**src/rtl/riscv_pkg.sv**
```systemverilog
// Shared RISC-V pipeline constants and types used by the fetch stage.
package riscv_pkg;

    localparam int XLEN = 32;

    localparam logic [6:0]      OPC_BRANCH   = 7'b1100011;
    localparam logic [XLEN-1:0] NOP_INSTR    = 32'h0000_0013;
    localparam logic [XLEN-1:0] EBREAK_INSTR = 32'h0010_0073;

    typedef struct packed {
        logic            valid;
        logic [XLEN-1:0] pc;
        logic [XLEN-1:0] instr;
        logic            pred_taken;
    } if_id_t;

    typedef enum logic [0:0] {
        FETCH_RUN    = 1'b0,
        FETCH_HALTED = 1'b1
    } fetch_state_t;

endpackage

```
**src/rtl/pc_next_sel.sv**
```systemverilog
// Sequential/predicted next-PC selection for the fetch stage.
// With STATIC_BP_EN defined, backward conditional branches are predicted taken (BTFN).
module pc_next_sel
    import riscv_pkg::*;
(
    input  logic [XLEN-1:0] pc,
    input  logic [XLEN-1:0] instr,
    output logic [XLEN-1:0] next_pc,
    output logic            pred_taken
);

`ifdef STATIC_BP_EN
    logic [XLEN-1:0] b_imm;
    logic            is_back_branch;

    // A negative B-immediate (instr[31] set) means a backward branch, assumed to be a loop.
    always_comb begin
        b_imm          = {{19{instr[31]}}, instr[31], instr[7], instr[30:25], instr[11:8], 1'b0};
        is_back_branch = (instr[6:0] == OPC_BRANCH) && instr[31];
        next_pc        = pc + 32'd4;
        pred_taken     = 1'b0;
        if (is_back_branch) begin
            next_pc    = pc + b_imm;
            pred_taken = 1'b1;
        end
    end
`else
    logic unused_instr;

    assign unused_instr = ^instr;
    assign next_pc      = pc + 32'd4;
    assign pred_taken   = 1'b0;
`endif

endmodule

```
**src/rtl/if_stage.sv**
```systemverilog
// Instruction-fetch stage: PC register, IF/ID register, redirect/stall handling and ebreak halt.
// Optional macro STATIC_BP_EN enables backward-taken static branch prediction in pc_next_sel.
module if_stage
    import riscv_pkg::*;
#(
    parameter logic [31:0] RESET_PC   = 32'h0000_0000,
    parameter logic [31:0] HALT_INSTR = riscv_pkg::EBREAK_INSTR,
    parameter logic [31:0] NOP_INSTR  = riscv_pkg::NOP_INSTR
) (
    input  logic        clk,
    input  logic        rst,
    output logic [31:0] imem_addr,
    input  logic [31:0] imem_rdata,
    input  logic        stall,
    input  logic        redirect_valid,
    input  logic [31:0] redirect_pc,
    output logic [31:0] pc_out,
    output logic        id_valid,
    output logic [31:0] id_pc,
    output logic [31:0] id_instr,
    output logic        id_pred_taken,
    output logic        halted
);

    localparam if_id_t IF_ID_BUBBLE = '{valid: 1'b0, pc: 32'h0, instr: NOP_INSTR, pred_taken: 1'b0};

    logic [XLEN-1:0] pc_q, pc_d;
    if_id_t          if_id_q, if_id_d;
    fetch_state_t    state_q, state_d;
    logic [XLEN-1:0] seq_next_pc;
    logic            pred_taken;
    logic            unused_redirect_lsbs;

    assign unused_redirect_lsbs = ^redirect_pc[1:0];

    pc_next_sel u_pc_next_sel (
        .pc         (pc_q),
        .instr      (imem_rdata),
        .next_pc    (seq_next_pc),
        .pred_taken (pred_taken)
    );

    // Priority: redirect > stall > halted > normal fetch; reset is applied in the register process.
    always_comb begin
        pc_d    = pc_q;
        if_id_d = if_id_q;
        state_d = state_q;
        if (redirect_valid) begin
            pc_d    = {redirect_pc[31:2], 2'b00};
            if_id_d = IF_ID_BUBBLE;
            state_d = FETCH_RUN;
        end else if (!stall) begin
            if (state_q == FETCH_HALTED) begin
                if_id_d = IF_ID_BUBBLE;
            end else begin
                if_id_d = '{valid: 1'b1, pc: pc_q, instr: imem_rdata, pred_taken: pred_taken};
                if (imem_rdata == HALT_INSTR) begin
                    state_d = FETCH_HALTED;
                end else begin
                    pc_d = seq_next_pc;
                end
            end
        end
    end

    always_ff @(posedge clk) begin
        if (rst) begin
            pc_q    <= RESET_PC;
            if_id_q <= IF_ID_BUBBLE;
            state_q <= FETCH_RUN;
        end else begin
            pc_q    <= pc_d;
            if_id_q <= if_id_d;
            state_q <= state_d;
        end
    end

    assign imem_addr     = pc_q;
    assign pc_out        = pc_q;
    assign id_valid      = if_id_q.valid;
    assign id_pc         = if_id_q.pc;
    assign id_instr      = if_id_q.instr;
    assign id_pred_taken = if_id_q.pred_taken;
    assign halted        = (state_q == FETCH_HALTED);

endmodule

```
**config.mk**
```make
export PLATFORM = asap7
export DESIGN_NAME = if_stage
export DESIGN_NICKNAME = d
export VERILOG_FILES = /design/src/rtl/riscv_pkg.sv /design/src/rtl/pc_next_sel.sv /design/src/rtl/if_stage.sv
export SDC_FILE = /design/constraint.sdc
export NUM_CORES = 1
export LEC_CHECK = 0
export ABC_AREA = 1
export BUFFER_PORTS_ARGS = -buffer_cell BUFx2_ASAP7_75t_R
export CAP_MARGIN = 20
export CORE_UTILIZATION = 54
export CORNER = BC
export CTS_CLUSTER_SIZE = 28
export DETAILED_ROUTE_END_ITERATION = 10
export PLACE_DENSITY = 0.92
export SYNTH_ARGS = -nofsm -noshare
export SYNTH_HDL_FRONTEND = slang
export SYNTH_HIERARCHICAL = 1
export SYNTH_MINIMUM_KEEP_SIZE = 0
export SYNTH_SLANG_ARGS = --single-unit
export TNS_END_PERCENT = 10
```
**constraint.sdc**
```tcl
# times in ps, capacitances in fF
create_clock -name clk -period 217 [get_ports clk]
set_input_delay 0 -clock clk [delete_from_list [all_inputs] [get_ports clk]]
set_output_delay 0 -clock clk [all_outputs]
set_load 3 [all_outputs]
```
==> summary.txt, run 1 <==
Routing
  • Total number of vias: between 8,000 and 9,000
  • Routed WL per cell: a little under 2 um
  • 1st-pass router iterations: 4
  • Final ANT Viol Nets: 0
  • 1st-iter DRT viols: between 100 and 150
  • WL final: 2470 um
  • Residual DRC: 0
  • Wire length on M2: roughly 800 um
  • Routed wl M3: between 1000 and 1500 um
  • M4 wire length: roughly 250 um
  • Vias per cell: 6.38

Clock tree
  • H-tree Lvls: 3
  • Root Buffer: BUFx4
  • Cts bufs inserted: 9
  • CTS clk-pin slew, worst paths: between 20 and 25 ps
  • Clock Path Buffers: 2
  • Clock net sink count: just under 100
  • Worst skew pair latency: between 50 and 60 ps
  • CTS tree: built

Critical path
  • Critical path endpoint category: flip-flop
  • R2R Setup Slk: ~5.3 ps
  • Reg-to-reg endpoint: imem_addr[30]
  • Setup CP Type: reg2reg
  • Max FO, Critical Path: 4
  • Critical path data arrival time: ~250 ps
  • R2r worst-path depth: 12
  • Crit Reg-Reg Startpoint: imem_addr[16]
  • CP Launch Type: flip-flop
  • Critical path required time: about 260 ps

Synthesis
  • Yosys top cell by area: DFFHQNx1
  • Mapped Area: 94.2 um2
  • Avg Cell Area, Syn: between 0.1 and 0.15 um2
  • Compound-Gate Fraction of Synth Area: 0.182
  • Synth Instances: 800
  • XOR/XNOR Fraction of Synth Area: 0.0399
  • Synth area leaders: DFFHQNx1, AND2x2, AO22x1
  • Syn_nets: approximately 870
  • Yosys cell types: 25
  • Simple-gate share of the synthesized area: 0.335
  • Register area share after synthesis: 0.307
  • Adder-Cell Fraction of Synth Area: 0
  • Top-area cell type share of the netlist area: 0.307
  • Largest family of logic cells by synthesized area: simple AND/OR/NAND/NOR gates
  • YS warnings: 33
  • #FFs+latches synth: 99

Die
  • Initial Util: 0.551
  • Die height: approximately 15 um
  • Core footprint: roughly 170 um2
  • Core Rows: 48
  • # IOs: roughly 200
  • Die X: ~15 um
  • DIE AREA: approximately 230 um2

Placement
  • DP HPWL: between 1500 and 2000 um
  • Worst slack at placement: between 10 and 15 ps
  • GP Congestion: around 0.57
  • Port buffer count: 196

Timing
  • Tcrit/Tclk final: 0.975
  • Slew @ Worst Pin: 101 ps
  • Final Hold Viols: 0
  • Final Critical Period: roughly 210 ps
  • Fmax: 4720 MHz
  • Skew final: about 3.4 ps
  • Hold Slack: 2.37 ps
  • RSZ-0062 raised after global routing: true
  • Slew Viols, Final: 0
  • Final setup vio count: 0
  • Slew headroom: 0.684
  • Final worst slack: between 5 and 6 ps

GRT
  • First-pass GRT wire length: a little under 4000 um
  • Total congestion overflow: 0
  • Vias in the first global route: 8,055
  • Largest net degree at the start of global routing: 66
  • Gr usage total: 0.131

Finish
  • Fraction of layout cells with a size suffix above 1: 0.531
  • Nets: roughly 1,200
  • Ant diodes: 0
  • Commonest non-fill, non-tap cell in the layout: BUFx2
  • Most frequent cells in the layout: BUFx2, INVx1, AND2x2
  • P&R area growth vs syn: 33.2%
  • Util after Layout: 0.735

Min path
  • Hold WC Path Type: in2reg
  • Hold_sp: imem_rdata[29]
  • Hold path depth: 5
  • Hold EP: id_instr[29]

Pwr
  • Leak: slightly below 0.08 uW
  • Pwr Density: 12,300 nW/um2
  • Worst vdd ir: 6.94 mV

Run status
  • Outcome: completed

Run
  • Max Cap Viol: 0
## per-layer routing
| metal | global-route usage | part of all wire | vias up |
|---|---|---|---|
| M3 | 0.284 | 0.51 | 590 |
| M5 | 0.0581 | 0.068 | 0 |
| M2 | 0.257 | 0.32 | 4225 |
| M1 | - | - | 3181 |
| M4 | 0.0376 | 0.10 | 171 |
| M7 | 0 | 0 | - |
| M6 | 0 | 0 | 0 |
## worst max-delay path by stage
| stage | slack [ps] | cells past startpoint | from | endpoint |
|---|---|---|---|---|
| 6_report | 5 | 12 | imem_addr[16] | imem_addr[30] |
| 3_5_place_dp | 12 | 10 | imem_addr[5] | imem_addr[23] |
| 3_3_place_gp | 15 | 10 | imem_addr[5] | imem_addr[23] |
| 4_1_cts | 7 | 12 | imem_addr[2] | imem_addr[27] |
| 5_1_grt | -2 | 12 | imem_addr[19] | imem_addr[29] |
| 2_1_floorplan | 2 | 10 | imem_addr[2] | imem_addr[20] |
## sequential cells by signal (all words and copies together), names as in the netlist
register	flops
id_pred_taken	1
id_pc	32
id_valid	1
halted	1
id_instr	32
imem_addr	32
## layout make-up
type,instances,area (um2)
clock inverter,6,0.496
inverter,142,6.30
tap,96,2.80
sequential,99,28.9
multi-input combinational,482,52.5
timing repair buffer,445,33.5
clock buffer,10,0.991
fill,756,45.3
tie,1,0.0437
## cell usage after synthesis, drive strengths merged
library cell / count
AO22: 63
XOR2: 12
AO21: 1
OAI21: 9
NOR2: 65
DFFHQN: 99
AND2: 130
BUF: 76
OAI22: 2
NAND3: 37
AOI21: 63
NAND2: 87
TIELO: 1
OA21: 1
AND3: 1
XNOR2: 11
INV: 142
## repair_timing
item / CTS / global route
endpoints found under the hold margin: 74 / 2
gates resized for setup: 0 / 2
endpoints found under the setup margin: 0 / 6
setup buffers: 0 / 2
hold buffers: 204 / 2
## power breakdown
part	internal, uW	switching, uW	total (uW)
sequential	710	7.60	718
combinational	216	232	448
clock	124	253	376
total	1050	493	1540
## critical path: stages (launching register included)
cell      delay (ps)
DFFHQNx1          38
INVx1             15
NAND2x1           22
NOR2x1            19
NAND2x1           18
INVx1             10
NAND2x1           10
OAI21x1            8
NAND2x1           11
AND2x2            16
AOI21x1            9
AOI21x1           10
BUFx2             17
## per-stage QoR
step | total power, uW | instances | setup TNS [ps] | instance area (um2)
2_1_floorplan | 1010 | 800 | 0 | 94.2
3_3_place_gp | 1100 | 1057 | 0 | 109
3_5_place_dp | 1100 | 1057 | 0 | 109
4_1_cts | 1530 | 1277 | 0 | 125
5_1_grt | 1580 | 1281 | -2.86 | 125
6_report | 1540 | 1281 | 0 | 125
## logic make-up after synthesis
| family | Yosys count |
|---|---|
| compound gates | 139 |
| xor+xnor | 23 |
| buf+inv | 218 |
| flops | 99 |
| other cells | 1 |
| simple gates | 320 |
(Power assumes the default switching activity.)
==> run 2: changes to the inputs <==
Settings changed: GPL_TIMING_DRIVEN from default to 0.
==> summary.txt, run 2 (synthesis results as in run 1) <==
Run status
  • Outcome: completed

Clock tree
  • CTS tree: built
  • Clock Path Buffers: 2 (unchanged)
  • Clock net sink count: 99 (unchanged)
  • Root Buffer: BUFx4
  • Worst skew pair latency: 51 ps (about the same)
  • H-tree Lvls: 3 (unchanged)
  • Cts bufs inserted: 9 (unchanged)
  • CTS clk-pin slew, worst paths: 25 ps (+2 ps)

GRT
  • Largest net degree at the start of global routing: 18 (-73%)
  • GR M4 Demand/Resource: 0.0364 (-0.00120)
  • Busiest grt layer: M3
  • M3 Usage GRT: 0.293 (+0.00862)
  • Gr usage total: 0.133 (+0.00178)
  • Total congestion overflow: 0 (unchanged)
  • First-pass GRT wire length: 3890 um (+0.46%)
  • Vias in the first global route: 8,217 (+2.0%)
  • M2 global-route usage: 0.256 (about the same)

Timing
  • Final Critical Period: 213 ps (+1.34 ps)
  • Slew Viols, Final: 0 (unchanged)
  • Slew @ Worst Pin: 63.5 ps (-37.6 ps)
  • Tcrit/Tclk final: 0.982 (+0.00619)
  • RSZ-0062 raised after global routing: true
  • Skew final: 4.47 ps (+1.12 ps)
  • Slew headroom: 0.802 (+0.118)
  • Final Hold Viols: 0 (unchanged)
  • Final setup vio count: 0 (unchanged)
  • Fmax: 4690 MHz (-0.63%)
  • Hold Slack: 8.05 ps (+5.68 ps)
  • Final worst slack: 4.01 ps (-1.34 ps)

Placement
  • DP HPWL: 1640 um (+6.9%)
  • GP Congestion: 0.572 (+0.90%)
  • Worst slack at placement: -6.37 ps (-18.5 ps)
  • Port buffer count: 195 (-0.51%)

Die
  • Initial Util: 0.551 (unchanged)
  • Core Rows: 48 (unchanged)
  • Die X: 15.2 um (unchanged)
  • # IOs: 199 (unchanged)
  • Die height: 15.2 um (unchanged)
  • DIE AREA: 231 um2 (unchanged)
  • Core footprint: 171 um2 (unchanged)

Finish
  • Commonest non-fill, non-tap cell in the layout: BUFx2
  • Most frequent cells in the layout: BUFx2, AND2x2, INVx1
  • Fraction of layout cells with a size suffix above 1: 0.564 (+0.0332)
  • Nets: 1,281 (+2.6%)
  • Fillers: 716 (-5.3%)
  • P&R area growth vs syn: 37.7%
  • Ant diodes: 0 (unchanged)

Critical path
  • Slowest-stage cell, CP: DFFHQNx1
  • Setup CP Type: reg2reg
  • Critical path endpoint category: flip-flop
  • Max FO, Critical Path: 6 (+2)
  • Critical path required time: 255 ps (-4 ps)
  • Crit-path cells: INVx2, NAND2x2, NOR2x2, NAND2x2, NOR2x2, NAND2x1, XNOR2x1, AND2x2, AOI21x1, AOI21x1
  • Critical path data arrival time: 251 ps (-3 ps)
  • Critical path's largest stage delay: 42 ps (+4 ps)
  • CP Launch Type: flip-flop
  • R2r worst-path depth: 10 (-2)

Routing
  • Total number of vias: 8,320 (+1.9%)
  • 1st-pass router iterations: 4 (unchanged)
  • Vias per cell: 6.33 (-0.69%)
  • Final ANT Viol Nets: 0 (unchanged)
  • 1st-iter DRT viols: 172 (+32%)
  • Residual DRC: 0 (unchanged)
  • Routed wl M3: 1290 um (+2.6%)
  • Routed WL per cell: 1.92 um (-0.30%)
  • WL final: 2530 um (+2.3%)
  • M4 wire length: 238 um (-4.0%)
  • Wire length on M2: 827 um (+3.4%)

Pwr
  • Pwr Density: 13,100 nW/um2 (+6.7%)
  • Worst vdd ir: 7.05 mV (+1.6%)
  • Leak: 0.0808 uW (+3.7%)

Min path
  • Hold path depth: 5 (unchanged)
  • Hold WC Path Type: in2reg

Run
  • Max Cap Viol: 0 (unchanged)
run 2: cell count changes in the layout (fill, tap and decap cells not counted), moves of 3 or more:
cell / delta
BUFx6f: -3
INVx1: -22
BUFx5: +3
INVx3: -4
BUFx2: +60
BUFx3: -31
BUFx12f: +3
INVx2: +22
run 2: repair_timing:
| action | CTS | global route |
|---|---|---|
| endpoints found under the hold margin | 63 | 0 |
| pin swaps | 1 | 8 |
| gates resized for setup | 8 | 20 |
| setup buffers | 1 | 4 |
| endpoints found under the setup margin | 13 | 16 |
| hold buffers | 202 | 0 |
run 2: final timing paths:
path | from | slack (ps) | to
setup / recovery | imem_addr[3] | 4 | imem_addr[20]
hold / removal | rst | 8 | imem_addr[31]
setup reg to reg | imem_addr[3] | 4 | imem_addr[20]
hold reg to reg | imem_addr[1] | 37 | imem_addr[1]
run 2: critical path: cells and delay by family, from the launching register on:
family | cells | cell delay [ps]
AND/OR/NAND/NOR | 6 | 105
flip-flops | 1 | 42
AO/OA/AOI/OAI | 2 | 18
XOR/XNOR | 1 | 16
buffers and inverters | 1 | 15
run 2: stage by stage:
step | TNS (ps) | utilization | total power, uW | cell area (um2) | cells
global placement | -8.71 | 0.651 | 1110 | 111 | 1091
floorplan | 0 | - | 1010 | 94.2 | 800
global route | -1.66 | 0.759 | 1740 | 130 | 1314
CTS | -2.38 | 0.755 | 1690 | 129 | 1310
finish | 0 | 0.759 | 1700 | 130 | 1314
detailed placement | -20.7 | 0.651 | 1110 | 111 | 1091
run 2: power by group:
group | switching (uW) | internal, uW
clock network | 263 | 258
registers | 9.79 | 710
logic | 237 | 223
total | 510 | 1190
run 2: layout make-up:
type	instances	area (um2)	area share
multi-input cells	482	52.6	0.406
repair buffers	402	29.4	0.227
flip-flops and latches	99	28.9	0.223
inverters	142	6.62	0.0510
plain buffers	76	6.53	0.0504
well taps	96	2.80	0.0216
clock buffers	13	2.03	0.0156
clock inverters	3	0.773	0.00596
tie cells	1	0.0437	0.000337
run 2: routing by layer:
| metal | share of wire | up-vias |
|---|---|---|
| M6 | 0 | 0 |
| M1 | - | 3246 |
| M3 | 0.51 | 553 |
| M5 | 0.069 | 0 |
| M7 | 0 | - |
| M4 | 0.094 | 181 |
| M2 | 0.33 | 4340 |
==> run 3: changes to the inputs <==
Settings changed: CORE_UTILIZATION 54 to 49, PLACE_DENSITY 0.92 to 0.89.
Clock period 217 ps to 180 ps, I/O delays scaled along.
==> summary.txt, run 3 (synthesis results as in run 1) <==
Timing
  • Slew Viols, Final: 0 (unchanged)
  • Setup TNS: -439 ps (-439 ps)
  • Final worst slack: -24.7 ps (-28.7 ps)
  • Slew headroom: 0.814 (+0.0123)
  • RSZ-0062 raised after global routing: true
  • Slew @ Worst Pin: 59.5 ps (-3.94 ps)
  • Final Critical Period: 205 ps (-8.31 ps)
  • Final Hold Viols: 0 (unchanged)
  • Final setup vio count: 24 (+24)
  • Tcrit/Tclk final: 1.14 (+0.156)
  • Fmax: 4890 MHz (+4.1%)
  • Skew final: 3.94 ps (-0.538 ps)

GRT
  • Gr usage total: 0.123 (-0.0100)
  • Largest net degree at the start of global routing: 20 (+2)
  • First-pass GRT wire length: 3920 um (+0.72%)
  • Vias in the first global route: 8,175 (-0.51%)
  • Total congestion overflow: 0 (unchanged)

Critical path
  • Reg-to-reg endpoint: imem_addr[21]
  • CP Launch Type: flip-flop
  • Setup CP Type: reg2reg
  • Critical path endpoint category: flip-flop
  • Crit path to: imem_addr[21]
  • Critical path's largest stage delay: 44 ps (+2 ps)
  • Crit Reg-Reg Startpoint: imem_addr[12]
  • R2r worst-path depth: 10 (unchanged)
  • Critical path data arrival time: 244 ps (-8 ps)
  • Max FO, Critical Path: 7 (+1)
  • Start point of the critical path: imem_addr[12]
  • Crit-path cells: INVx3, NAND2x2, NOR2x2, NAND2x1, NOR2x2, NAND2x1, XNOR2x1, AND2x2, AOI21x1, AOI21x1
  • Slowest-stage cell, CP: DFFHQNx1
  • Critical path required time: 219 ps (-36 ps)
  • R2R Setup Slk: -25 ps (-29 ps)

Clock tree
  • Root Buffer: BUFx4
  • Cts bufs inserted: 9 (unchanged)
  • H-tree Lvls: 3 (unchanged)
  • CTS tree: built
  • Clock Path Buffers: 2 (unchanged)
  • Clock net sink count: 99 (unchanged)
  • CTS clk-pin slew, worst paths: 25 ps (about the same)
  • Worst skew pair latency: 52 ps (about the same)

Die
  • Die X: 15.9 um (+4.3%)
  • Core Rows: 51 (+6.3%)
  • # IOs: 199 (unchanged)
  • Initial Util: 0.495 (-0.0568)
  • DIE AREA: 252 um2 (+8.8%)
  • Die height: 15.9 um (+4.3%)
  • Core footprint: 190 um2 (+11%)

Run status
  • Failing checks: setup timing
  • Outcome: finished, violations left

Finish
  • Register area: 28.9 um2 (unchanged)
  • Ant diodes: 0 (unchanged)
  • Nets: 1,303 (+1.7%)
  • Fillers: 840 (+17%)
  • Commonest non-fill, non-tap cell in the layout: BUFx2
  • Multi-input gate area: 54.1 um2 (+2.8%)
  • P&R area growth vs syn: 41.5%
  • Most frequent cells in the layout: BUFx2, AND2x2, INVx1
  • Fraction of layout cells with a size suffix above 1: 0.590 (+0.0263)

Placement
  • Worst slack at placement: -26.9 ps (-20.5 ps)
  • Port buffer count: 195 (unchanged)
  • GP Congestion: 0.565 (-1.2%)
  • DP HPWL: 1630 um (about the same)

Pwr
  • Leak: 0.0849 uW (+5.0%)
  • P_sw: 656 uW (+29%)
  • Worst vdd ir: 5.54 mV (-21%)
  • Pwr Density: 15,200 nW/um2 (+16%)
  • P_int: 1370 uW (+15%)
  • Switching Share: 0.324 (+0.0242)
  • Logic pwr share: 0.284 (+0.013)
  • Flop pwr share: 0.430 (+0.007)
  • Clock power share: 0.286 (-0.020)

Routing
  • Wire length on M2: 843 um (+1.9%)
  • 1st-pass router iterations: 6 (+2)
  • Routed wl M3: 1330 um (+3.4%)
  • Residual DRC: 0 (unchanged)
  • Total number of vias: 8,445 (+1.5%)
  • 1st-iter DRT viols: 122 (-29%)
  • Routed WL per cell: 1.92 um (-0.46%)
  • WL final: 2570 um (+1.7%)
  • Vias per cell: 6.29 (-0.62%)
  • M4 wire length: 241 um (+1.3%)
  • Final ANT Viol Nets: 0 (unchanged)

Run
  • Max Cap Viol: 0 (unchanged)

Min path
  • Hold WC Path Type: in2reg
run 3: cell type report:
cell class              instances  area share
clock inverters                 6     0.00821
repair buffers                424       0.236
clock buffers                  10      0.0102
tie cells                       1    0.000328
flip-flops and latches         99       0.217
multi-input cells             482       0.406
inverters                     142      0.0510
well taps                     102      0.0223
plain buffers                  76      0.0490
run 3: worst min path at each step:
stage | startpoint | end | slack, ps | depth (start not counted)
after floorplan | imem_rdata[1] | id_instr[1] | 2 | 2
after detailed placement | imem_rdata[1] | id_instr[1] | 19 | 3
final | redirect_pc[12] | imem_addr[12] | 6 | 7
after global routing | redirect_pc[5] | imem_addr[5] | 5 | 7
after CTS | redirect_pc[11] | imem_addr[11] | 5 | 7
after global placement | imem_rdata[1] | id_instr[1] | 19 | 3
run 3: stage by stage:
stage / cell area, um2 / power [uW] / hold WS (ps) / instances / util
final: 133 / 2030 / 6.40 / 1342 / 0.700
after global routing: 133 / 2070 / 5.17 / 1342 / 0.700
after CTS: 131 / 2000 / 4.51 / 1326 / 0.689
after detailed placement: 112 / 1350 / 19.0 / 1097 / 0.588
after global placement: 112 / 1340 / 18.8 / 1097 / 0.588
after floorplan: 94.7 / 1220 / 1.86 / 800 / -
run 3: repair_timing:
action                                  CTS  global route
resized for setup                        19            18
hold buffers                            196             0
setup buffers                            17            16
pin swaps                                15            23
endpoints found under the setup margin   24            23
hold endpoints to repair                 67             0
run 3: layer usage:
metal / share of wire / global-route usage
M4: 0.094 / 0.0355
M2: 0.33 / 0.244
M7: 0 / 0
M5: 0.060 / 0.0453
M6: 0 / 0
M3: 0.52 / 0.269
run 3: critical path, delay by kind of cell, from the launching register on:
family | cells | cell delay (ps)
compound gates | 2 | 17
xor+xnor | 1 | 16
flops | 1 | 44
buf+inv | 1 | 15
simple gates | 6 | 94
run 3: power by group through the flow:
| stage | combinational [uW] | sequential, uW | clock, uW |
|---|---|---|---|
| 2_1_floorplan | 325 | 900 | 0 |
| 3_3_place_gp | 440 | 900 | 0 |
| 3_5_place_dp | 445 | 901 | 0 |
| 4_1_cts | 553 | 869 | 579 |
| 5_1_grt | 595 | 871 | 600 |
| 6_report | 575 | 870 | 580 |
